## config.mk

```make
export PLATFORM = ihp-sg13g2
export DESIGN_NAME = iterative_divider36_31
export DESIGN_NICKNAME = d
export VERILOG_FILES = /design/src/rtl/iterative_divider36_31.sv
export SDC_FILE = /design/constraint.sdc
export NUM_CORES = 1
export LEC_CHECK = 0
export BUFFER_PORTS_ARGS = -buffer_cell sg13g2_buf_1
export CAP_MARGIN = 10
export CORE_UTILIZATION = 25
export CTS_CLUSTER_DIAMETER = 150
export CTS_CLUSTER_SIZE = 8
export DETAILED_ROUTE_END_ITERATION = 10
export PLACE_DENSITY_LB_ADDON = 0.1
export SYNTH_ARGS = -nofsm -noshare
export SYNTH_HDL_FRONTEND = slang
export SYNTH_SLANG_ARGS = --single-unit
export TNS_END_PERCENT = 30
```

## constraint.sdc

```tcl
create_clock -name clk -period 2 [get_ports clk]
set_input_delay 0.1 -clock clk [delete_from_list [all_inputs] [get_ports clk]]
set_output_delay 0.1 -clock clk [all_outputs]
set_load 0.05 [all_outputs]
```

## src/rtl/iterative_divider36_31.sv

```systemverilog
// Restoring 36/31-bit unsigned divider, one quotient bit per cycle, valid/ready handshakes.
// Optional macro DIV_ZERO_FAST_EN: zero divisor completes the cycle after accept and flags div_by_zero.
module iterative_divider36_31 (
    input  logic        clk,
    input  logic        rst,
    input  logic        in_valid,
    output logic        in_ready,
    input  logic [35:0] dividend,
    input  logic [30:0] divisor,
    output logic        out_valid,
    input  logic        out_ready,
    output logic [35:0] quotient,
    output logic [30:0] remainder,
    output logic        div_by_zero
);

    typedef enum logic [1:0] {
        IDLE,
        BUSY,
        DONE
    } state_t;

    state_t      state;
    state_t      next_state;

    // Dividend bits leave at the MSB while quotient bits enter at the LSB.
    logic [35:0] shift_q;
    logic [30:0] divisor_q;
    logic [30:0] rem_q;
    logic [5:0]  count;

    logic        accept;
    logic        zero_div;
    logic [31:0] trial;
    logic [31:0] diff;
    logic        q_bit;
    logic [30:0] rem_next;

    assign accept = in_valid & in_ready;

`ifdef DIV_ZERO_FAST_EN
    assign zero_div = (divisor == '0);
`else
    assign zero_div = 1'b0;
`endif

    always_comb begin
        trial    = {rem_q, shift_q[35]};
        diff     = trial - {1'b0, divisor_q};
        q_bit    = (trial >= {1'b0, divisor_q});
        // After a successful subtraction the result is below the divisor, so 31 bits suffice.
        rem_next = q_bit ? diff[30:0] : trial[30:0];
    end

    always_ff @(posedge clk) begin
        if (rst) begin
            state <= IDLE;
        end else begin
            state <= next_state;
        end
    end

    always_comb begin
        next_state = state;
        in_ready   = 1'b0;
        out_valid  = 1'b0;
        case (state)
            IDLE: begin
                in_ready = 1'b1;
                if (accept) begin
                    next_state = zero_div ? DONE : BUSY;
                end
            end
            BUSY: begin
                if (count == '0) begin
                    next_state = DONE;
                end
            end
            DONE: begin
                out_valid = 1'b1;
                if (out_ready) begin
                    next_state = IDLE;
                end
            end
            default: next_state = IDLE;
        endcase
    end

    always_ff @(posedge clk) begin
        if (rst) begin
            shift_q   <= '0;
            divisor_q <= '0;
            rem_q     <= '0;
            count     <= '0;
            quotient  <= '0;
            remainder <= '0;
        end else begin
            case (state)
                IDLE: begin
                    if (accept) begin
                        shift_q   <= dividend;
                        divisor_q <= divisor;
                        rem_q     <= '0;
                        count     <= 6'd35;
                        if (zero_div) begin
                            quotient  <= '1;
                            remainder <= dividend[30:0];
                        end
                    end
                end
                BUSY: begin
                    shift_q <= {shift_q[34:0], q_bit};
                    rem_q   <= rem_next;
                    if (count != '0) begin
                        count <= count - 6'd1;
                    end else begin
                        quotient  <= {shift_q[34:0], q_bit};
                        remainder <= rem_next;
                    end
                end
                default: ;
            endcase
        end
    end

`ifdef DIV_ZERO_FAST_EN
    always_ff @(posedge clk) begin
        if (rst) begin
            div_by_zero <= 1'b0;
        end else if (state == IDLE && accept) begin
            if (zero_div) begin
                div_by_zero <= 1'b1;
            end
        end else if (state == BUSY && count == '0) begin
            div_by_zero <= 1'b0;
        end
    end
`else
    assign div_by_zero = 1'b0;
`endif

endmodule
```

## ihp-sg13g2_excerpts/config.mk

```make
# From ihp-sg13g2/config.mk (excerpt)
# The design's config.mk overrides what is set with ?=.
export DONT_USE_CELLS += \
sg13g2_lgcp_1 \
sg13g2_sighold \
sg13g2_slgcp_1 \
sg13g2_dfrbp_2
export MIN_ROUTING_LAYER    ?= Metal2
export MAX_ROUTING_LAYER    ?= Metal5
```

## ihp-sg13g2_excerpts/tech.lef

```lef
# From ihp-sg13g2/lef/sg13g2_tech.lef (excerpt)
LAYER Metal2
  TYPE ROUTING ;
  DIRECTION VERTICAL ;
  PITCH 0.48 ;
  WIDTH 0.20 ;
END Metal2
LAYER Metal3
  TYPE ROUTING ;
  DIRECTION HORIZONTAL ;
  PITCH 0.42 ;
  WIDTH 0.20 ;
END Metal3
LAYER Metal4
  TYPE ROUTING ;
  DIRECTION VERTICAL ;
  PITCH 0.48 ;
  WIDTH 0.20 ;
END Metal4
LAYER Metal5
  TYPE ROUTING ;
  DIRECTION HORIZONTAL ;
  PITCH 0.42 ;
  WIDTH 0.20 ;
END Metal5
# From ihp-sg13g2/lef/sg13g2_stdcell.lef (excerpt)
SITE CoreSite
  CLASS CORE ;
  SIZE 0.48 BY 3.78 ;
END CoreSite
```

## ihp-sg13g2_excerpts/setRC.tcl

```tcl
# From ihp-sg13g2/setRC.tcl (excerpt)
# Resistance in kohm and capacitance in pF, per um of wire. Final timing uses extracted values instead.
set_layer_rc -layer Metal2 -resistance 2.53519E-03 -capacitance 1.69121E-04
set_layer_rc -layer Metal3 -resistance 1.54329E-03 -capacitance 1.82832E-04
set_layer_rc -layer Metal4 -resistance 6.31424E-04 -capacitance 1.66454E-04
set_layer_rc -layer Metal5 -resistance 6.84051E-04 -capacitance 8.57431E-05
set_wire_rc -signal -resistance 2.07259E-03 -capacitance 1.73072E-04
set_wire_rc -clock -resistance 2.48603E-03 -capacitance 1.44812E-04
```

## ihp-sg13g2_excerpts/cells.lib

```liberty
/* An excerpt, not the whole library; the values are those that the flow read. Cells: for some kinds
   of gate, the type with the most total area after synthesis of run 1. It also covers part of the
   worst setup path after layout of run 1. Delay tables are given for some arcs of that path.
   Further tables are examples, with their first few index points only. Everything else is left out.
   */
/* ihp-sg13g2/lib/sg13g2_stdcell_typ_1p20V_25C.lib */
library (sg13g2_stdcell_typ_1p20V_25C) {
  delay_model : table_lookup;
  capacitive_load_unit (1,pf);
  leakage_power_unit : "1pW";
  time_unit : "1ns";
  voltage_unit : "1V";
  input_threshold_pct_fall : 50;
  input_threshold_pct_rise : 50;
  nom_temperature : 25;
  nom_voltage : 1.2;
  output_threshold_pct_fall : 50;
  output_threshold_pct_rise : 50;
  slew_lower_threshold_pct_fall : 20;
  slew_lower_threshold_pct_rise : 20;
  slew_upper_threshold_pct_fall : 80;
  slew_upper_threshold_pct_rise : 80;
  operating_conditions (sg13g2_stdcell_typ_1p20V_25C) {
    process : 1;
    temperature : 25;
    voltage : 1.2;
  }
  power_lut_template (POWER_7x7ds1) {
    variable_1 : input_transition_time;
    variable_2 : total_output_net_capacitance;
  }
  lu_table_template (TIMING_DELAY_7x7ds1) {
    variable_1 : input_net_transition;
    variable_2 : total_output_net_capacitance;
  }
  power_lut_template (passive_POWER_7x1ds1) {
    variable_1 : input_transition_time;
  }
  cell (sg13g2_a21oi_1) {
    area : 9.072;
    cell_leakage_power : 114.477;
    pin (Y) {
      direction : "output";
      function : "!((A1*A2)+B1)";
    }
    pin (A1) {
      direction : "input";
      capacitance : 0.00301392;
      rise_capacitance : 0.00298592;
      fall_capacitance : 0.00304192;
    }
    pin (A2) {
      direction : "input";
      capacitance : 0.00304949;
      rise_capacitance : 0.00309582;
      fall_capacitance : 0.00300316;
    }
    pin (B1) {
      direction : "input";
      capacitance : 0.00287829;
      rise_capacitance : 0.0029488;
      fall_capacitance : 0.00280779;
    }
  }
  cell (sg13g2_dfrbpq_1) {
    area : 48.9888;
    cell_leakage_power : 510.516;
    pin (Q) {
      direction : "output";
      function : "IQ";
    }
    pin (CLK) {
      direction : "input";
      capacitance : 0.00276968;
      rise_capacitance : 0.00296935;
      fall_capacitance : 0.00253673;
      internal_power () {
        rise_power (passive_POWER_7x1ds1) {
          index_1 ("0.0186, 0.0966");
          values ( \
            "0.0110468, 0.0106605" \
          );
        }
      }
    }
    pin (D) {
      direction : "input";
      capacitance : 0.00141962;
      rise_capacitance : 0.00140953;
      fall_capacitance : 0.00142972;
    }
    pin (RESET_B) {
      direction : "input";
      capacitance : 0.00508666;
      rise_capacitance : 0.00509659;
      fall_capacitance : 0.00507838;
    }
    ff (IQ,IQN) {
      clear : "RESET_B'";
      clocked_on : "CLK";
      next_state : "D";
    }
  }
  cell (sg13g2_dfrbpq_2) {
    area : 50.8032;
    pin (Q) {
      direction : "output";
      function : "IQ";
      timing () {
        related_pin : "CLK";
        timing_sense : non_unate;
        timing_type : rising_edge;
        cell_fall (TIMING_DELAY_7x7ds1) {
          index_1 ("0.0186, 0.0966, 0.174, 0.3294, 0.6408, 1.263, 2.5074");
          index_2 ("0.001, 0.0468, 0.078, 0.1296, 0.216, 0.36, 0.6");
          values ( \
            "0.166796, 0.229169, 0.264228, 0.321604, 0.417295, 0.576601, 0.841756", \
            "0.204373, 0.266674, 0.301771, 0.359087, 0.454836, 0.614001, 0.879566", \
            "0.229688, 0.291984, 0.327085, 0.384473, 0.480137, 0.639458, 0.904642", \
            "0.266348, 0.328652, 0.363775, 0.42114, 0.516847, 0.676008, 0.941281", \
            "0.317347, 0.379652, 0.414753, 0.472102, 0.567793, 0.727, 0.992259", \
            "0.386113, 0.448498, 0.483598, 0.540978, 0.636648, 0.795895, 1.06114", \
            "0.47277, 0.535037, 0.570129, 0.627507, 0.723248, 0.882508, 1.14765" \
          );
        }
      }
    }
    pin (CLK) {
      direction : "input";
      capacitance : 0.00277906;
      rise_capacitance : 0.00297907;
      fall_capacitance : 0.00254571;
    }
    pin (D) {
      direction : "input";
      capacitance : 0.00142328;
      rise_capacitance : 0.00141333;
      fall_capacitance : 0.00143324;
    }
    pin (RESET_B) {
      direction : "input";
      capacitance : 0.00513072;
      rise_capacitance : 0.00514108;
      fall_capacitance : 0.00512209;
    }
    ff (IQ,IQN) {
      clear : "RESET_B'";
      clocked_on : "CLK";
      next_state : "D";
    }
  }
  cell (sg13g2_mux2_1) {
    area : 18.144;
    cell_leakage_power : 246.339;
    pin (X) {
      direction : "output";
      function : "(!S*A0)+(S*A1)";
    }
    pin (A0) {
      direction : "input";
      capacitance : 0.00278055;
      rise_capacitance : 0.00282301;
      fall_capacitance : 0.00273808;
    }
    pin (A1) {
      direction : "input";
      capacitance : 0.00288461;
      rise_capacitance : 0.0029269;
      fall_capacitance : 0.00284232;
    }
    pin (S) {
      direction : "input";
      capacitance : 0.00505031;
      rise_capacitance : 0.00509659;
      fall_capacitance : 0.00500403;
    }
  }
  cell (sg13g2_nand2_1) {
    area : 7.2576;
    cell_leakage_power : 81.2456;
    pin (Y) {
      direction : "output";
      function : "!(A*B)";
      internal_power () {
        related_pin : "B";
        rise_power (POWER_7x7ds1) {
          index_1 ("0.0186, 0.0966");
          index_2 ("0.001, 0.0234, 0.039");
          values ( \
            "0.00191815, 0.00206323, 0.00203896", \
            "0.00176814, 0.00192937, 0.00193448" \
          );
        }
      }
    }
    pin (A) {
      direction : "input";
      capacitance : 0.00288593;
      rise_capacitance : 0.00292764;
      fall_capacitance : 0.00284422;
    }
    pin (B) {
      direction : "input";
      capacitance : 0.00297812;
      rise_capacitance : 0.00309603;
      fall_capacitance : 0.0028602;
    }
  }
  cell (sg13g2_nor2_1) {
    area : 7.2576;
    cell_leakage_power : 82.9235;
    pin (Y) {
      direction : "output";
      function : "!(A+B)";
    }
    pin (A) {
      direction : "input";
      capacitance : 0.00304068;
      rise_capacitance : 0.00301218;
      fall_capacitance : 0.00306918;
    }
    pin (B) {
      direction : "input";
      capacitance : 0.00291906;
      rise_capacitance : 0.00299277;
      fall_capacitance : 0.00284534;
    }
  }
  cell (sg13g2_o21ai_1) {
    area : 9.072;
    pin (Y) {
      direction : "output";
      function : "!((A1+A2)*B1)";
      timing () {
        related_pin : "A2";
        timing_sense : negative_unate;
        timing_type : combinational;
        cell_rise (TIMING_DELAY_7x7ds1) {
          index_1 ("0.0186, 0.0966, 0.174, 0.3294, 0.6408, 1.263, 2.5074");
          index_2 ("0.001, 0.0234, 0.039, 0.0648, 0.108, 0.18, 0.3");
          values ( \
            "0.0584838, 0.216364, 0.323736, 0.501108, 0.797254, 1.29094, 2.11355", \
            "0.0878974, 0.251992, 0.359716, 0.537206, 0.834034, 1.32767, 2.1505", \
            "0.108542, 0.286795, 0.394957, 0.572486, 0.869307, 1.3633, 2.186", \
            "0.138326, 0.351492, 0.466028, 0.646014, 0.942668, 1.43697, 2.25916", \
            "0.182284, 0.454787, 0.590403, 0.787454, 1.09313, 1.58775, 2.4096", \
            "0.246029, 0.602823, 0.773941, 1.01491, 1.36082, 1.8818, 2.7062", \
            "0.341258, 0.812032, 1.03885, 1.34698, 1.78162, 2.39048, 3.28783" \
          );
        }
      }
    }
    pin (A1) {
      direction : "input";
      capacitance : 0.00337155;
      rise_capacitance : 0.00346418;
      fall_capacitance : 0.00327892;
    }
    pin (A2) {
      direction : "input";
      capacitance : 0.0033406;
      rise_capacitance : 0.00352754;
      fall_capacitance : 0.00315366;
    }
    pin (B1) {
      direction : "input";
      capacitance : 0.00320963;
      rise_capacitance : 0.00329962;
      fall_capacitance : 0.00311964;
    }
  }
  cell (sg13g2_or4_1) {
    area : 14.5152;
    pin (X) {
      direction : "output";
      function : "(A+B+C+D)";
      timing () {
        related_pin : "B";
        timing_sense : positive_unate;
        timing_type : combinational;
        cell_fall (TIMING_DELAY_7x7ds1) {
          index_1 ("0.0186, 0.0966, 0.174, 0.3294, 0.6408, 1.263, 2.5074");
          index_2 ("0.001, 0.0234, 0.039, 0.0648, 0.108, 0.18, 0.3");
          values ( \
            "0.181325, 0.268258, 0.309495, 0.371542, 0.469797, 0.630878, 0.897487", \
            "0.207851, 0.294941, 0.336359, 0.39829, 0.496781, 0.65741, 0.924235", \
            "0.227657, 0.315357, 0.35701, 0.419156, 0.517663, 0.678368, 0.945088", \
            "0.258387, 0.349032, 0.391333, 0.45422, 0.553224, 0.714335, 0.981001", \
            "0.302247, 0.398725, 0.442148, 0.507058, 0.606433, 0.768389, 1.03559", \
            "0.357029, 0.466293, 0.512459, 0.57855, 0.680087, 0.842298, 1.10993", \
            "0.432133, 0.563084, 0.615348, 0.686853, 0.790873, 0.955316, 1.22272" \
          );
        }
      }
    }
    pin (A) {
      direction : "input";
      capacitance : 0.00258785;
      rise_capacitance : 0.00260102;
      fall_capacitance : 0.00257468;
    }
    pin (B) {
      direction : "input";
      capacitance : 0.00249715;
      rise_capacitance : 0.00253225;
      fall_capacitance : 0.00246206;
    }
    pin (C) {
      direction : "input";
      capacitance : 0.00246439;
      rise_capacitance : 0.00251537;
      fall_capacitance : 0.00241342;
    }
    pin (D) {
      direction : "input";
      capacitance : 0.00238229;
      rise_capacitance : 0.00248657;
      fall_capacitance : 0.00227801;
    }
  }
}
```

# --- Cells and area after synthesis of run 1, for the excerpt's cell types ---
synth_cells_by_type:
  columns: ["cell", "n", "total_area_um2"]
  rows:
  - ["dfrbpq_1", 173, 8475.1]
  - ["nand2_1", 200, 1451.5]
  - ["a21oi_1", 126, 1143.1]
  - ["nor2_1", 134, 972.5]
  - ["mux2_1", 39, 707.6]
  - ["o21ai_1", 76, 689.5]
  - ["or4_1", 4, 58.1]
  - ["types not in the excerpt (32)", 510, 5196.2]
  - ["total", 1262, 18693.5]

# --- Cell delays on the worst setup path of the routed design of run 1 ---
# With extracted wires. A load is pins plus wire; the timer also models wire resistance, so a delay can differ from the table's value at that load.
layout_path_start:
  path_type: "reg2reg"
  launch_clock_arrival_ns: 0.3811
layout_arcs:
  columns: ["cell", "arc", "edge_in_out", "input_wire_delay_ns", "input_transition_ns", "load_pF", "arc_delay_ns", "out_arrival_ns"]
  rows:
  - ["dfrbpq_2", "CLK to Q", "rise to fall", 0.0000, 0.0288, 0.0147, 0.1902, 0.5713]
  - ["nor2b_2", "B_N to Y", "fall to fall", 0.0002, 0.0355, 0.0139, 0.0949, 0.6664]
  - ["or4_1", "B to X", "fall to fall", 0.0001, 0.0382, 0.0114, 0.2282, 0.8947]
  - ["or3_1", "C to X", "fall to fall", 0.0002, 0.0676, 0.0037, 0.1396, 1.0345]
  - ["or3_1", "C to X", "fall to fall", 0.0000, 0.0363, 0.0098, 0.1484, 1.1829]
  - ["nand3_1", "A to Y", "fall to rise", 0.0001, 0.0531, 0.0152, 0.0818, 1.2648]
  - ["a21o_2", "A2 to X", "rise to rise", 0.0003, 0.0814, 0.0073, 0.1281, 1.3933]
  - ["nand3_1", "A to Y", "rise to fall", 0.0000, 0.0337, 0.0087, 0.0963, 1.4897]
  - ["buf_1", "A to X", "fall to fall", 0.0001, 0.0971, 0.0132, 0.1163, 1.6060]
  - ["a21oi_1", "A1 to Y", "fall to rise", 0.0003, 0.0507, 0.0083, 0.1013, 1.7076]
  - ["buf_4", "A to X", "rise to rise", 0.0000, 0.1024, 0.0320, 0.1402, 1.8478]
  - ["buf_1", "A to X", "rise to rise", 0.0008, 0.0495, 0.0063, 0.0786, 1.9273]
  - ["a21oi_2", "A1 to Y", "rise to fall", 0.0000, 0.0358, 0.0111, 0.0644, 1.9917]
  - ["buf_1", "A to X", "fall to fall", 0.0001, 0.0605, 0.0035, 0.0766, 2.0684]
  - ["o21ai_1", "A2 to Y", "fall to rise", 0.0000, 0.0225, 0.0128, 0.1435, 2.2119]
  - ["nand2_1", "B to Y", "rise to fall", 0.0003, 0.1559, 0.0041, 0.0871, 2.2993]
layout_capture:
  arrival_time_ns: 2.2993
  required_time_ns: 2.2635
  path_slack_ns: -0.0358

==> results of run 1 <==
[stage by stage]
step	worst slack, ns	util [%]
finish	-0.0358	34.5
global route	-0.220	34.5
CTS	-0.0135	33.9
detailed placement	-0.155	30.1
global placement	-0.161	30.1
floorplan	0.115	-
[state kept, by name, summed over array words and instances, names as in the netlist]
| signal | count |
|---|---|
| quotient | 36 |
| shift_q | 36 |
| divisor_q | 31 |
| rem_q | 31 |
| remainder | 31 |
| count | 6 |
| state | 2 |
[routing by layer]
metal,track usage (%),up-vias,part of all wire [%]
Metal5,0,-,0
Metal4,0,0,0.50
Metal3,12.0,42,49
Metal2,14.9,4391,51
Metal1,-,5481,-
[layout make-up]
cell class,instances,area (um^2),share of cell area [%]
Timing Repair Buffer,516,4560,18.0
Sequential cell,173,8500,33.6
Clock buffer,49,1500,5.94
Clock inverter,13,70.8,0.280
Inverter,31,171,0.674
Tie cell,174,1260,4.99
Multi-Input combinational cell,939,9230,36.5
[final timing paths]
kind                              startpoint           end  slack, ns  cells after the start
worst min register to register  quotient[15]  quotient[15]       0.29                      2
worst max-delay path                rem_q[3]     rem_q[14]      -0.04                     15
worst min-delay path            dividend[20]   shift_q[20]       0.04                      4
worst max register to register      rem_q[3]     rem_q[14]      -0.04                     15
[power by group]
group	total [mW]	switching, mW	internal, mW
clock	3.61	1.21	2.40
sequential	5.21	0.138	5.07
combinational	2.60	1.47	1.13
[logic make-up after synthesis]
family | after synthesis
AOI/OAI and AO/OA | 253
xor gates and xnor gates | 52
buffers and inverters | 148
DFF | 173
muxes | 39
other | 2
and+or+nand+nor | 595
[worst min-delay path: stages]
cell and delay, ns:
sg13g2_buf_1 0.06, sg13g2_mux2_1 0.11, sg13g2_nor2_1 0.07, sg13g2_nor3_1 0.05
[timing repair]
| action | 4_1_cts | 5_1_grt |
|---|---|---|
| resized for setup | 39 | 38 |
| hold endpoints to repair | 56 | 10 |
| pin swaps | 33 | 26 |
| setup endpoints to repair | 61 | 65 |
| hold buffers | 56 | 10 |
| gates cloned | 0 | 0 |
| setup buffers | 22 | 10 |
[placed cells by master (no fill, tap or decap), drive strengths merged]
master,instances
inv,44
and2,27
xor2,13
nand2,200
nand3,25
dfrbpq,173
or4,4
nor2b,34
tielo,1
nand2b,43
nand3b,6
o21ai,76
nor4,8
nor3,74
tiehi,173
buf,499
and4,3
nand4,13
dlygate4sd3,66
a221oi,30
nor2,135
and3,7
mux2,39
a22oi,6
xnor2,39
or3,10
or2,6
a21o,13
a21oi,128
==> impl_metrics.prom, run 1 <==
# TYPE chip_impl_metric gauge
chip_impl_info{name="outcome",value="finished, violations left"} 1
chip_impl_info{name="violations",value="max-fanout violations, negative setup slack"} 1
chip_impl_metric{name="cts_inserted_buffers",unit=""} 49
chip_impl_metric{name="clock.fmax",unit="MHz"} 491
chip_impl_info{name="path_cells",value="nor2b_2, or4_1, or3_1, or3_1, nand3_1, a21o_2, nand3_1, buf_1, a21oi_1, buf_4, buf_1, a21oi_2, buf_1, o21ai_1, nand2_1"} 1
chip_impl_metric{name="buffer_ports.inserted",unit=""} 139
chip_impl_metric{name="grt_first_pass_wirelength",unit="um"} 72900
chip_impl_metric{name="arrival",unit="ns"} 2.30
chip_impl_metric{name="setup_viol",unit=""} 14
chip_impl_metric{name="clock-sinks",unit=""} 173
chip_impl_metric{name="globalplace.congestion",unit=""} 0.472
chip_impl_metric{name="total_leakage_power",unit="nW"} 3090
chip_impl_info{name="cpMaxStageDelayCell",value="sg13g2_or4_1"} 1
chip_impl_metric{name="drive_gt1_share",unit="%"} 9.23
chip_impl_info{name="cp-start-kind",value="register"} 1
chip_impl_metric{name="place_hpwl",unit="um"} 38300
chip_impl_metric{name="cts.path.max_buffers",unit=""} 3
chip_impl_metric{name="dr.first_iter.drc_count",unit=""} 322
chip_impl_metric{name="setup_total_negative_slack",unit="ns"} -0.222
chip_impl_metric{name="drc_errors",unit=""} 0
chip_impl_info{name="worstSetupPathType",value="register to register"} 1
chip_impl_metric{name="finalCritPeriodShare",unit="%"} 102
chip_impl_metric{name="finalHoldViolCount",unit=""} 0
chip_impl_metric{name="critical_path.max_stage_delay",unit="ns"} 0.23
chip_impl_metric{name="die_width",unit="um"} 308
chip_impl_metric{name="synthXorXnorAreaFrac",unit="%"} 4.04
chip_impl_metric{name="worst_ir_drop_vdd",unit="mV"} 8.10
chip_impl_metric{name="drt_first_pass_iters",unit=""} 4
chip_impl_info{name="tritoncts",value="built"} 1
chip_impl_metric{name="cts.htree.levels",unit=""} 5
chip_impl_metric{name="number_of_antenna_cells_inserted",unit=""} 0
chip_impl_metric{name="grt_pass1_vias",unit=""} 10800
chip_impl_metric{name="insertion_delay",unit="ns"} 0.39
chip_impl_metric{name="final_critical_path_setup_slack",unit="ns"} -0.0358
chip_impl_info{name="synthFlopType",value="sg13g2_dfrbpq_1"} 1
chip_impl_metric{name="pin_count",unit=""} 141
chip_impl_metric{name="grt_antenna_before_repair",unit=""} 0
chip_impl_metric{name="grtUsageTotal",unit="%"} 6.66
chip_impl_metric{name="area_growth_syn_to_layout",unit="%"} 35.3
chip_impl_info{name="most_common_cell_in_the_synthesized_netlist",value="sg13g2_nand2_1"} 1
chip_impl_info{name="setup_repair_after_global_routing_missed_its_margin",value="yes"} 1
chip_impl_info{name="yosys-top-cells-area",value="sg13g2_dfrbpq_1, sg13g2_nand2_1, sg13g2_a21oi_1"} 1
chip_impl_metric{name="grt_max_degree",unit=""} 17
chip_impl_metric{name="netlist-cell-type-count",unit=""} 39
chip_impl_info{name="synth.cells.most_frequent",value="sg13g2_nand2_1, sg13g2_dfrbpq_1, sg13g2_nor2_1"} 1
chip_impl_metric{name="worst-path-buf-inv",unit=""} 4
chip_impl_metric{name="rows",unit=""} 71
chip_impl_metric{name="metal3WireLength",unit="um"} 23500
chip_impl_metric{name="final.hold.worst_slack",unit="ns"} 0.0397
chip_impl_metric{name="pins_over_their_fanout_limit",unit=""} 1
chip_impl_metric{name="syn-instance-count",unit=""} 1262
chip_impl_metric{name="die_area",unit="mm^2"} 0.0951
chip_impl_info{name="critical_path.most_common_cell",value="sg13g2_buf_1"} 1
chip_impl_metric{name="routed_wire_length_per_instance",unit="um"} 25.5
chip_impl_metric{name="layout.cells.non_filler",unit=""} 1895
chip_impl_info{name="critical_path.top_delay_family",value="simple AND/OR/NAND/NOR gates"} 1
chip_impl_metric{name="place_inst",unit=""} 1737
chip_impl_metric{name="syn_area_per_cell",unit="um^2"} 14.8
chip_impl_info{name="synth_comb_area_leader",value="simple AND/OR/NAND/NOR gates"} 1
chip_impl_metric{name="worst-path-max-fanout",unit=""} 5
chip_impl_metric{name="synthesis.area",unit="mm^2"} 0.0187
chip_impl_metric{name="fraction_of_post_synthesis_cell_area_in_the_top_cell_type_by_area",unit="%"} 45.3
chip_impl_metric{name="yosysWarnings",unit=""} 1
chip_impl_metric{name="clk_transition_reported_paths",unit="ns"} 0.03
chip_impl_info{name="synth.largest_area_cell",value="sg13g2_dfrbpq_1"} 1
chip_impl_metric{name="wl_metal2",unit="um"} 24600
chip_impl_metric{name="post_synth_and_or_nand_nor_area_fraction",unit="%"} 26.8
chip_impl_metric{name="timing.final.crit_period",unit="ns"} 2.04
chip_impl_metric{name="relSlewSlack",unit="%"} 83.2
chip_impl_metric{name="nFillCells",unit=""} 4986
chip_impl_metric{name="synth.ff_latch_count",unit=""} 173
chip_impl_metric{name="synth-seq-area-share",unit="%"} 45.3
chip_impl_metric{name="totalWireLength",unit="um"} 48300
chip_impl_metric{name="start_util",unit="%"} 25.5
chip_impl_metric{name="detail-route-antenna-nets",unit=""} 0
chip_impl_metric{name="synth_mux_area_share",unit="%"} 3.79
chip_impl_metric{name="fin_nets",unit=""} 1955
chip_impl_metric{name="vias_per_cell",unit=""} 5.23
chip_impl_metric{name="maxCapViolations",unit=""} 0
chip_impl_metric{name="y_dimension_of_the_die",unit="um"} 308
chip_impl_metric{name="grt_overflow_total",unit=""} 0
chip_impl_metric{name="timing_max_transition_violations_final",unit=""} 0
chip_impl_metric{name="fin_skew",unit="ns"} 0.00937
chip_impl_metric{name="cellPowerDensity",unit="mW/mm^2"} 451
chip_impl_metric{name="stdcell_area",unit="mm^2"} 0.0253
chip_impl_metric{name="post_layout_total_power",unit="mW"} 11.4
chip_impl_metric{name="placement.cell_area",unit="mm^2"} 0.0221
chip_impl_info{name="critical_path_capture_point_type",value="register"} 1
chip_impl_metric{name="core",unit="mm^2"} 0.0733
chip_impl_info{name="clockRootBuffer",value="sg13g2_buf_8"} 1
chip_impl_metric{name="num_vias",unit=""} 9914
chip_impl_metric{name="tap-cell-count",unit=""} 0
chip_impl_metric{name="worst_slew_pin_slew",unit="ns"} 0.422
chip_impl_metric{name="post_synthesis_compound_gate_area_fraction",unit="%"} 13.5
chip_impl_metric{name="metal4_length",unit="um"} 241
chip_impl_metric{name="required",unit="ns"} 2.26
chip_impl_info{name="hold_path_class",value="primary input to register"} 1
(Power assumes the default switching activity.)
==> run 2, diff against run 1 <==
TNS_END_PERCENT = unset   (was 30)
==> run 2 against run 1 <==
Effect of this change:
- the run still ends with max-fanout violations, negative setup slack unresolved
- die area stayed put
- count of clock-buffer cells in the layout unchanged
- first-iteration DRC count grew 5.3%
- largest power group unchanged
- critical endpoint is now rem_q[11]
- via count up 0.44%
- final cell count is 0.58% higher
- combinational power rose by 3%
- maximum frequency down 0.85%
- power up 0.72%
- highest routed layer unchanged
- core utilization is 0.22 points higher
==> impl_metrics.prom, run 2 (same netlist as run 1, synthesis figures left out) <==
# TYPE chip_impl_metric gauge
chip_impl_metric{name="required",unit="ns"} 2.26
chip_impl_metric{name="setup_viol",unit=""} 24
chip_impl_metric{name="reg2reg_slack",unit="ns"} -0.05
chip_impl_metric{name="detail-route-antenna-nets",unit=""} 0
chip_impl_metric{name="final_critical_path_setup_slack",unit="ns"} -0.0533
chip_impl_metric{name="tap-cell-count",unit=""} 0
chip_impl_info{name="outcome",value="finished, violations left"} 1
chip_impl_metric{name="vias_per_cell",unit=""} 5.22
chip_impl_metric{name="arrival",unit="ns"} 2.31
chip_impl_info{name="final_common_cell",value="sg13g2_buf_1"} 1
chip_impl_metric{name="num_vias",unit=""} 9958
chip_impl_metric{name="timing.final.crit_period",unit="ns"} 2.05
chip_impl_metric{name="grtUsageTotal",unit="%"} 6.67
chip_impl_metric{name="finalHoldViolCount",unit=""} 0
chip_impl_metric{name="internal_power",unit="mW"} 8.66
chip_impl_metric{name="placement.cell_area",unit="mm^2"} 0.0221
chip_impl_info{name="critical_path_capture_point_type",value="register"} 1
chip_impl_info{name="cpMaxStageDelayCell",value="sg13g2_or4_1"} 1
chip_impl_metric{name="fin_nets",unit=""} 1966
chip_impl_metric{name="finalCritPeriodShare",unit="%"} 103
chip_impl_metric{name="clockPowerShare",unit="%"} 31.4
chip_impl_metric{name="worst-path-max-fanout",unit=""} 4
chip_impl_metric{name="insertion_delay",unit="ns"} 0.39
chip_impl_info{name="hold_path_class",value="primary input to register"} 1
chip_impl_metric{name="routed_wire_length_per_instance",unit="um"} 25.5
chip_impl_info{name="tritoncts",value="built"} 1
chip_impl_info{name="worstSetupPathType",value="register to register"} 1
chip_impl_metric{name="critical_path.max_stage_delay",unit="ns"} 0.23
chip_impl_metric{name="drt_first_pass_iters",unit=""} 4
chip_impl_metric{name="maxCapViolations",unit=""} 0
chip_impl_metric{name="share_comb_of_total_power",unit="%"} 23.3
chip_impl_info{name="setup_repair_after_global_routing_missed_its_margin",value="yes"} 1
chip_impl_metric{name="grt_overflow_total",unit=""} 0
chip_impl_metric{name="fin_skew",unit="ns"} 0.00968
chip_impl_metric{name="relSlewSlack",unit="%"} 83.2
chip_impl_metric{name="cts.htree.levels",unit=""} 5
chip_impl_metric{name="grt_antenna_before_repair",unit=""} 0
chip_impl_info{name="cp-start-kind",value="register"} 1
chip_impl_metric{name="netSwitchingFraction",unit="%"} 24.7
chip_impl_metric{name="net_sw_power",unit="mW"} 2.84
chip_impl_metric{name="globalplace.congestion",unit=""} 0.472
chip_impl_info{name="critical_path.top_delay_family",value="simple AND/OR/NAND/NOR gates"} 1
chip_impl_info{name="path_cells",value="nor2b_2, or4_1, or3_1, or3_1, nand3_1, a21o_2, nand3_1, buf_2, a21o_2, buf_4, buf_8, nor2_2, xnor2_1, buf_2, o21ai_1"} 1
chip_impl_metric{name="worst_slew_pin_slew",unit="ns"} 0.421
chip_impl_metric{name="place_hpwl",unit="um"} 38300
chip_impl_metric{name="dr.first_iter.drc_count",unit=""} 339
chip_impl_metric{name="grt_max_degree",unit=""} 17
chip_impl_metric{name="die_width",unit="um"} 308
chip_impl_metric{name="nFillCells",unit=""} 4971
chip_impl_metric{name="rows",unit=""} 71
chip_impl_metric{name="pin_count",unit=""} 141
chip_impl_metric{name="worst_ir_drop_vdd",unit="mV"} 7.11
chip_impl_metric{name="number_of_antenna_cells_inserted",unit=""} 0
chip_impl_metric{name="grt_first_pass_wirelength",unit="um"} 73000
chip_impl_metric{name="area_growth_syn_to_layout",unit="%"} 36.2
chip_impl_metric{name="timing_max_transition_violations_final",unit=""} 0
chip_impl_metric{name="buffer_ports.inserted",unit=""} 139
chip_impl_metric{name="die_area",unit="mm^2"} 0.0951
chip_impl_metric{name="worst-path-buf-inv",unit=""} 4
chip_impl_metric{name="drive_gt1_share",unit="%"} 9.60
chip_impl_metric{name="grt_pass1_vias",unit=""} 10800
chip_impl_metric{name="cellPowerDensity",unit="mW/mm^2"} 452
chip_impl_metric{name="totalWireLength",unit="um"} 48600
chip_impl_info{name="clockRootBuffer",value="sg13g2_buf_8"} 1
chip_impl_info{name="violations",value="max-fanout violations, negative setup slack"} 1
chip_impl_metric{name="clk_transition_reported_paths",unit="ns"} 0.03
chip_impl_metric{name="total_leakage_power",unit="nW"} 3080
chip_impl_metric{name="clock.fmax",unit="MHz"} 487
chip_impl_metric{name="start_util",unit="%"} 25.5
chip_impl_metric{name="setup_total_negative_slack",unit="ns"} -0.545
chip_impl_metric{name="stdcell_area",unit="mm^2"} 0.0255
chip_impl_metric{name="multi_input_comb_area",unit="mm^2"} 0.00925
chip_impl_metric{name="cts.path.max_buffers",unit=""} 3
chip_impl_metric{name="y_dimension_of_the_die",unit="um"} 308
chip_impl_metric{name="core",unit="mm^2"} 0.0733
chip_impl_metric{name="seqCellArea",unit="mm^2"} 0.00850
chip_impl_metric{name="drc_errors",unit=""} 0
chip_impl_metric{name="pins_over_their_fanout_limit",unit=""} 1
chip_impl_metric{name="clock-sinks",unit=""} 173
chip_impl_info{name="layout_common_cells",value="sg13g2_buf_1, sg13g2_nand2_1, sg13g2_tiehi"} 1
chip_impl_metric{name="cts_inserted_buffers",unit=""} 49
chip_impl_metric{name="power.share.sequential",unit="%"} 45.3
chip_impl_info{name="top_regs",value="quotient: 36 flops, shift_q: 36 flops"} 1
run 2: area by class of cell:
type	count	share of cell area, %
multi-input combinational	939	36.3
sequential	173	33.4
timing repair buffer	527	18.5
clock buffer	49	5.91
tie	174	4.96
inverter	31	0.663
clock inverter	13	0.278
run 2: routing by layer:
metal	part of all wire (%)	global-route usage [%]	wire [um]	vias up
Metal4	0.59	0	286	0
Metal5	0	0	0	-
Metal2	51	14.9	24800	4414
Metal1	-	-	-	5500
Metal3	48	12.0	23500	44
run 2: worst paths after layout:
path / to / startpoint / cells after the start
setup / recovery: rem_q[11] / rem_q[3] / 15
hold / removal: shift_q[20] / dividend[20] / 4
setup reg to reg: rem_q[11] / rem_q[3] / 15
hold reg to reg: quotient[15] / quotient[15] / 2
run 2: worst register-to-register path, delay by kind of cell (launching register included):
| family | cells | stage delay, ns |
|---|---|---|
| AND/OR/NAND/NOR | 7 | 0.86 |
| flip-flops | 1 | 0.19 |
| AO/OA/AOI/OAI | 3 | 0.39 |
| XOR/XNOR | 1 | 0.10 |
| buffers and inverters | 4 | 0.41 |
run 2: timing repair:
item / 4_1_cts / 5_1_grt
hold buffers: 56 / 10
hold endpoints to repair: 56 / 10
resized for setup: 38 / 48
endpoints found under the setup margin: 61 / 65
setup buffers: 23 / 24
pin swaps: 34 / 48
run 2: power by group through the flow:
stage / Clock, mW / Sequential, mW / Combinational, mW
after floorplan: 0 / 5.34 / 1.40
after global placement: 0 / 5.25 / 2.35
after detailed placement: 0 / 5.25 / 2.34
after CTS: 3.70 / 5.21 / 2.52
after global routing: 3.86 / 5.24 / 2.98
final: 3.61 / 5.21 / 2.68
run 2: stage by stage:
step / hold slack, ns / instances / power [mW] / utilization (%) / worst slack [ns]
finish: 0.0394 / 1906 / 11.5 / 34.7 / -0.0533
global route: 0.00589 / 1906 / 12.1 / 34.7 / -0.222
CTS: 0.00203 / 1876 / 11.4 / 33.9 / -0.0135
detailed placement: 0.270 / 1737 / 7.59 / 30.1 / -0.155
global placement: 0.267 / 1737 / 7.60 / 30.1 / -0.161
floorplan: 0.206 / 1434 / 6.74 / - / 0.115
==> run 3, diff against run 2 <==
SETUP_SLACK_MARGIN = 0.15   (was unset)
clock period = 2.2 ns   (was 2 ns; I/O delays follow)
==> run 3 against run 2 <==
Effect of this change:
- the run ends with max-fanout violations unresolved
- sequential power decreased by 8.8%
- sequential share of layout area up 0.88 points
- global-route usage down 0.067 points
- sequential cell count unchanged
- critical path type unchanged
==> impl_metrics.prom, run 3 (same netlist as run 1, synthesis figures left out) <==
# TYPE chip_impl_metric gauge
chip_impl_info{name="outcome",value="finished, violations left"} 1
chip_impl_info{name="violations",value="max-fanout violations"} 1
chip_impl_metric{name="multi_input_comb_area",unit="mm^2"} 0.00929
chip_impl_metric{name="worst_ir_drop_vdd",unit="mV"} 16.8
chip_impl_info{name="worstSetupPathType",value="register to register"} 1
chip_impl_metric{name="fin_nets",unit=""} 1876
chip_impl_info{name="layout_common_cells",value="sg13g2_buf_1, sg13g2_nand2_1, sg13g2_tiehi"} 1
chip_impl_metric{name="y_dimension_of_the_die",unit="um"} 308
chip_impl_metric{name="finalCritPeriodShare",unit="%"} 96.9
chip_impl_metric{name="nFillCells",unit=""} 4981
chip_impl_metric{name="cellPowerDensity",unit="mW/mm^2"} 420
chip_impl_metric{name="core",unit="mm^2"} 0.0733
chip_impl_metric{name="placement.cell_area",unit="mm^2"} 0.0213
chip_impl_metric{name="cts_inserted_buffers",unit=""} 49
chip_impl_metric{name="maxCapViolations",unit=""} 0
chip_impl_metric{name="grt_max_degree",unit=""} 17
chip_impl_metric{name="total_leakage_power",unit="nW"} 3120
chip_impl_metric{name="globalplace.congestion",unit=""} 0.474
chip_impl_info{name="cp-start-kind",value="register"} 1
chip_impl_info{name="hold_path_class",value="primary input to register"} 1
chip_impl_metric{name="place_hpwl",unit="um"} 37300
chip_impl_metric{name="insertion_delay",unit="ns"} 0.39
chip_impl_metric{name="cts.htree.levels",unit=""} 5
chip_impl_metric{name="grt_pass1_vias",unit=""} 10500
chip_impl_metric{name="seqCellArea",unit="mm^2"} 0.00851
chip_impl_metric{name="drc_errors",unit=""} 0
chip_impl_info{name="critical_path_capture_point_type",value="register"} 1
chip_impl_metric{name="clock.fmax",unit="MHz"} 469
chip_impl_metric{name="rows",unit=""} 71
chip_impl_metric{name="tap-cell-count",unit=""} 0
chip_impl_metric{name="worst_slew_pin_slew",unit="ns"} 0.487
chip_impl_metric{name="vias_per_cell",unit=""} 5.35
chip_impl_metric{name="grt_first_pass_wirelength",unit="um"} 72800
chip_impl_metric{name="grt_antenna_before_repair",unit=""} 0
chip_impl_metric{name="worst-path-max-fanout",unit=""} 8
chip_impl_metric{name="cts.path.max_buffers",unit=""} 3
chip_impl_metric{name="buffer_ports.inserted",unit=""} 139
chip_impl_metric{name="pin_count",unit=""} 141
chip_impl_metric{name="start_util",unit="%"} 25.5
chip_impl_metric{name="area_growth_syn_to_layout",unit="%"} 32.8
chip_impl_metric{name="totalWireLength",unit="um"} 47800
chip_impl_metric{name="num_vias",unit=""} 9720
chip_impl_metric{name="grt_overflow_total",unit=""} 0
chip_impl_metric{name="pins_over_their_fanout_limit",unit=""} 1
chip_impl_metric{name="timing.final.crit_period",unit="ns"} 2.13
chip_impl_metric{name="required",unit="ns"} 2.46
chip_impl_info{name="setup_repair_after_global_routing_missed_its_margin",value="yes"} 1
chip_impl_metric{name="dr.first_iter.drc_count",unit=""} 347
chip_impl_metric{name="clock-sinks",unit=""} 173
chip_impl_metric{name="stdcell_area",unit="mm^2"} 0.0248
chip_impl_metric{name="finalHoldViolCount",unit=""} 0
chip_impl_metric{name="number_of_antenna_cells_inserted",unit=""} 0
chip_impl_metric{name="setup_viol",unit=""} 0
chip_impl_metric{name="drive_gt1_share",unit="%"} 10.2
chip_impl_info{name="tritoncts",value="built"} 1
chip_impl_metric{name="detail-route-antenna-nets",unit=""} 0
chip_impl_info{name="final_common_cell",value="sg13g2_buf_1"} 1
chip_impl_metric{name="drt_first_pass_iters",unit=""} 4
chip_impl_metric{name="die_width",unit="um"} 308
chip_impl_metric{name="fin_skew",unit="ns"} 0.00954
chip_impl_metric{name="routed_wire_length_per_instance",unit="um"} 26.3
chip_impl_metric{name="place_worst_setup_slack",unit="ns"} -0.0760
chip_impl_metric{name="die_area",unit="mm^2"} 0.0951
chip_impl_metric{name="relSlewSlack",unit="%"} 80.6
chip_impl_metric{name="final_critical_path_setup_slack",unit="ns"} 0.0672
chip_impl_metric{name="timing_max_transition_violations_final",unit=""} 0
chip_impl_info{name="top_regs",value="quotient: 36 flops, shift_q: 36 flops"} 1
chip_impl_metric{name="arrival",unit="ns"} 2.40
chip_impl_metric{name="post-route-util",unit="%"} 33.9
chip_impl_info{name="clockRootBuffer",value="sg13g2_buf_8"} 1
chip_impl_metric{name="final.hold.worst_slack",unit="ns"} 0.0362
chip_impl_metric{name="grtUsageTotal",unit="%"} 6.60
chip_impl_metric{name="clk_transition_reported_paths",unit="ns"} 0.03
==> run 3: cell count changes in the layout (fill, tap and decap cells not counted), moves of 3 or more <==
cell	previous run	this run
sg13g2_a21oi_1	108	111
sg13g2_a21oi_2	20	17
sg13g2_buf_1	400	320
sg13g2_buf_2	48	40
sg13g2_buf_8	40	45
sg13g2_dfrbpq_1	158	155
sg13g2_dfrbpq_2	15	18
sg13g2_dlygate4sd3_1	66	61
sg13g2_nand2b_1	42	39
sg13g2_nand2b_2	1	4
sg13g2_nor2b_1	26	29
sg13g2_nor2b_2	8	5
sg13g2_nor3_1	61	57
sg13g2_nor3_2	13	17
==> run 3: per-layer routing <==
layer | wire length [um] | vias up | track usage (%)
Metal1 | - | 5306 | -
Metal5 | 0 | - | 0
Metal3 | 22900 | 72 | 11.8
Metal2 | 24500 | 4342 | 14.7
Metal4 | 377 | 0 | 0.0401
==> run 3: worst max-delay path: stages (launching register included) <==
cell,delay (ns)
sg13g2_dfrbpq_2,0.21
sg13g2_nand2b_2,0.10
sg13g2_nand4_1,0.14
sg13g2_nor4_2,0.19
sg13g2_buf_2,0.12
sg13g2_nand3_1,0.12
sg13g2_nand4_1,0.09
sg13g2_a21o_2,0.09
sg13g2_nand3_1,0.10
sg13g2_buf_2,0.12
sg13g2_buf_1,0.08
sg13g2_a21oi_2,0.09
sg13g2_buf_8,0.11
sg13g2_nand4_1,0.10
sg13g2_buf_2,0.12
sg13g2_buf_1,0.08
sg13g2_nor3_2,0.10
sg13g2_nor3_2,0.06
==> run 3: power by group <==
part / switching [mW] / internal, mW
combinational: 1.32 / 1.06
clock: 1.13 / 2.18
sequential: 0.136 / 4.61
==> run 3: cell type report <==
type | count | share of cell area (%)
Multi-Input combinational cell | 939 | 37.4
Sequential cell | 173 | 34.3
Timing Repair Buffer | 437 | 16.2
Clock buffer | 49 | 6.06
Tie cell | 174 | 5.09
Inverter | 31 | 0.680
Clock inverter | 13 | 0.285
==> run 3: final timing paths <==
check	start	slack, ns	depth (start not counted)	endpoint
setup reg to reg	rem_q[17]	0.07	17	remainder[15]
hold / removal	dividend[20]	0.04	4	shift_q[20]
hold reg to reg	quotient[10]	0.29	2	quotient[10]
setup / recovery	rem_q[17]	0.07	17	remainder[15]
==> run 3: timing repair <==
action	in CTS	in global routing
setup endpoints to repair	62	80
hold buffers	60	1
setup buffers	24	34
pin swaps	24	70
gates resized for setup	27	77
endpoints found under the hold margin	60	1
==> run 3: metrics by stage <==
stage	TNS, ns	cells	total power, mW
4_1_cts	0	1781	10.3
6_report	0	1816	10.4
2_1_floorplan	0	1434	6.12
3_3_place_gp	-0.0819	1635	6.82
3_5_place_dp	-0.388	1635	6.81
5_1_grt	-1.07	1816	10.9
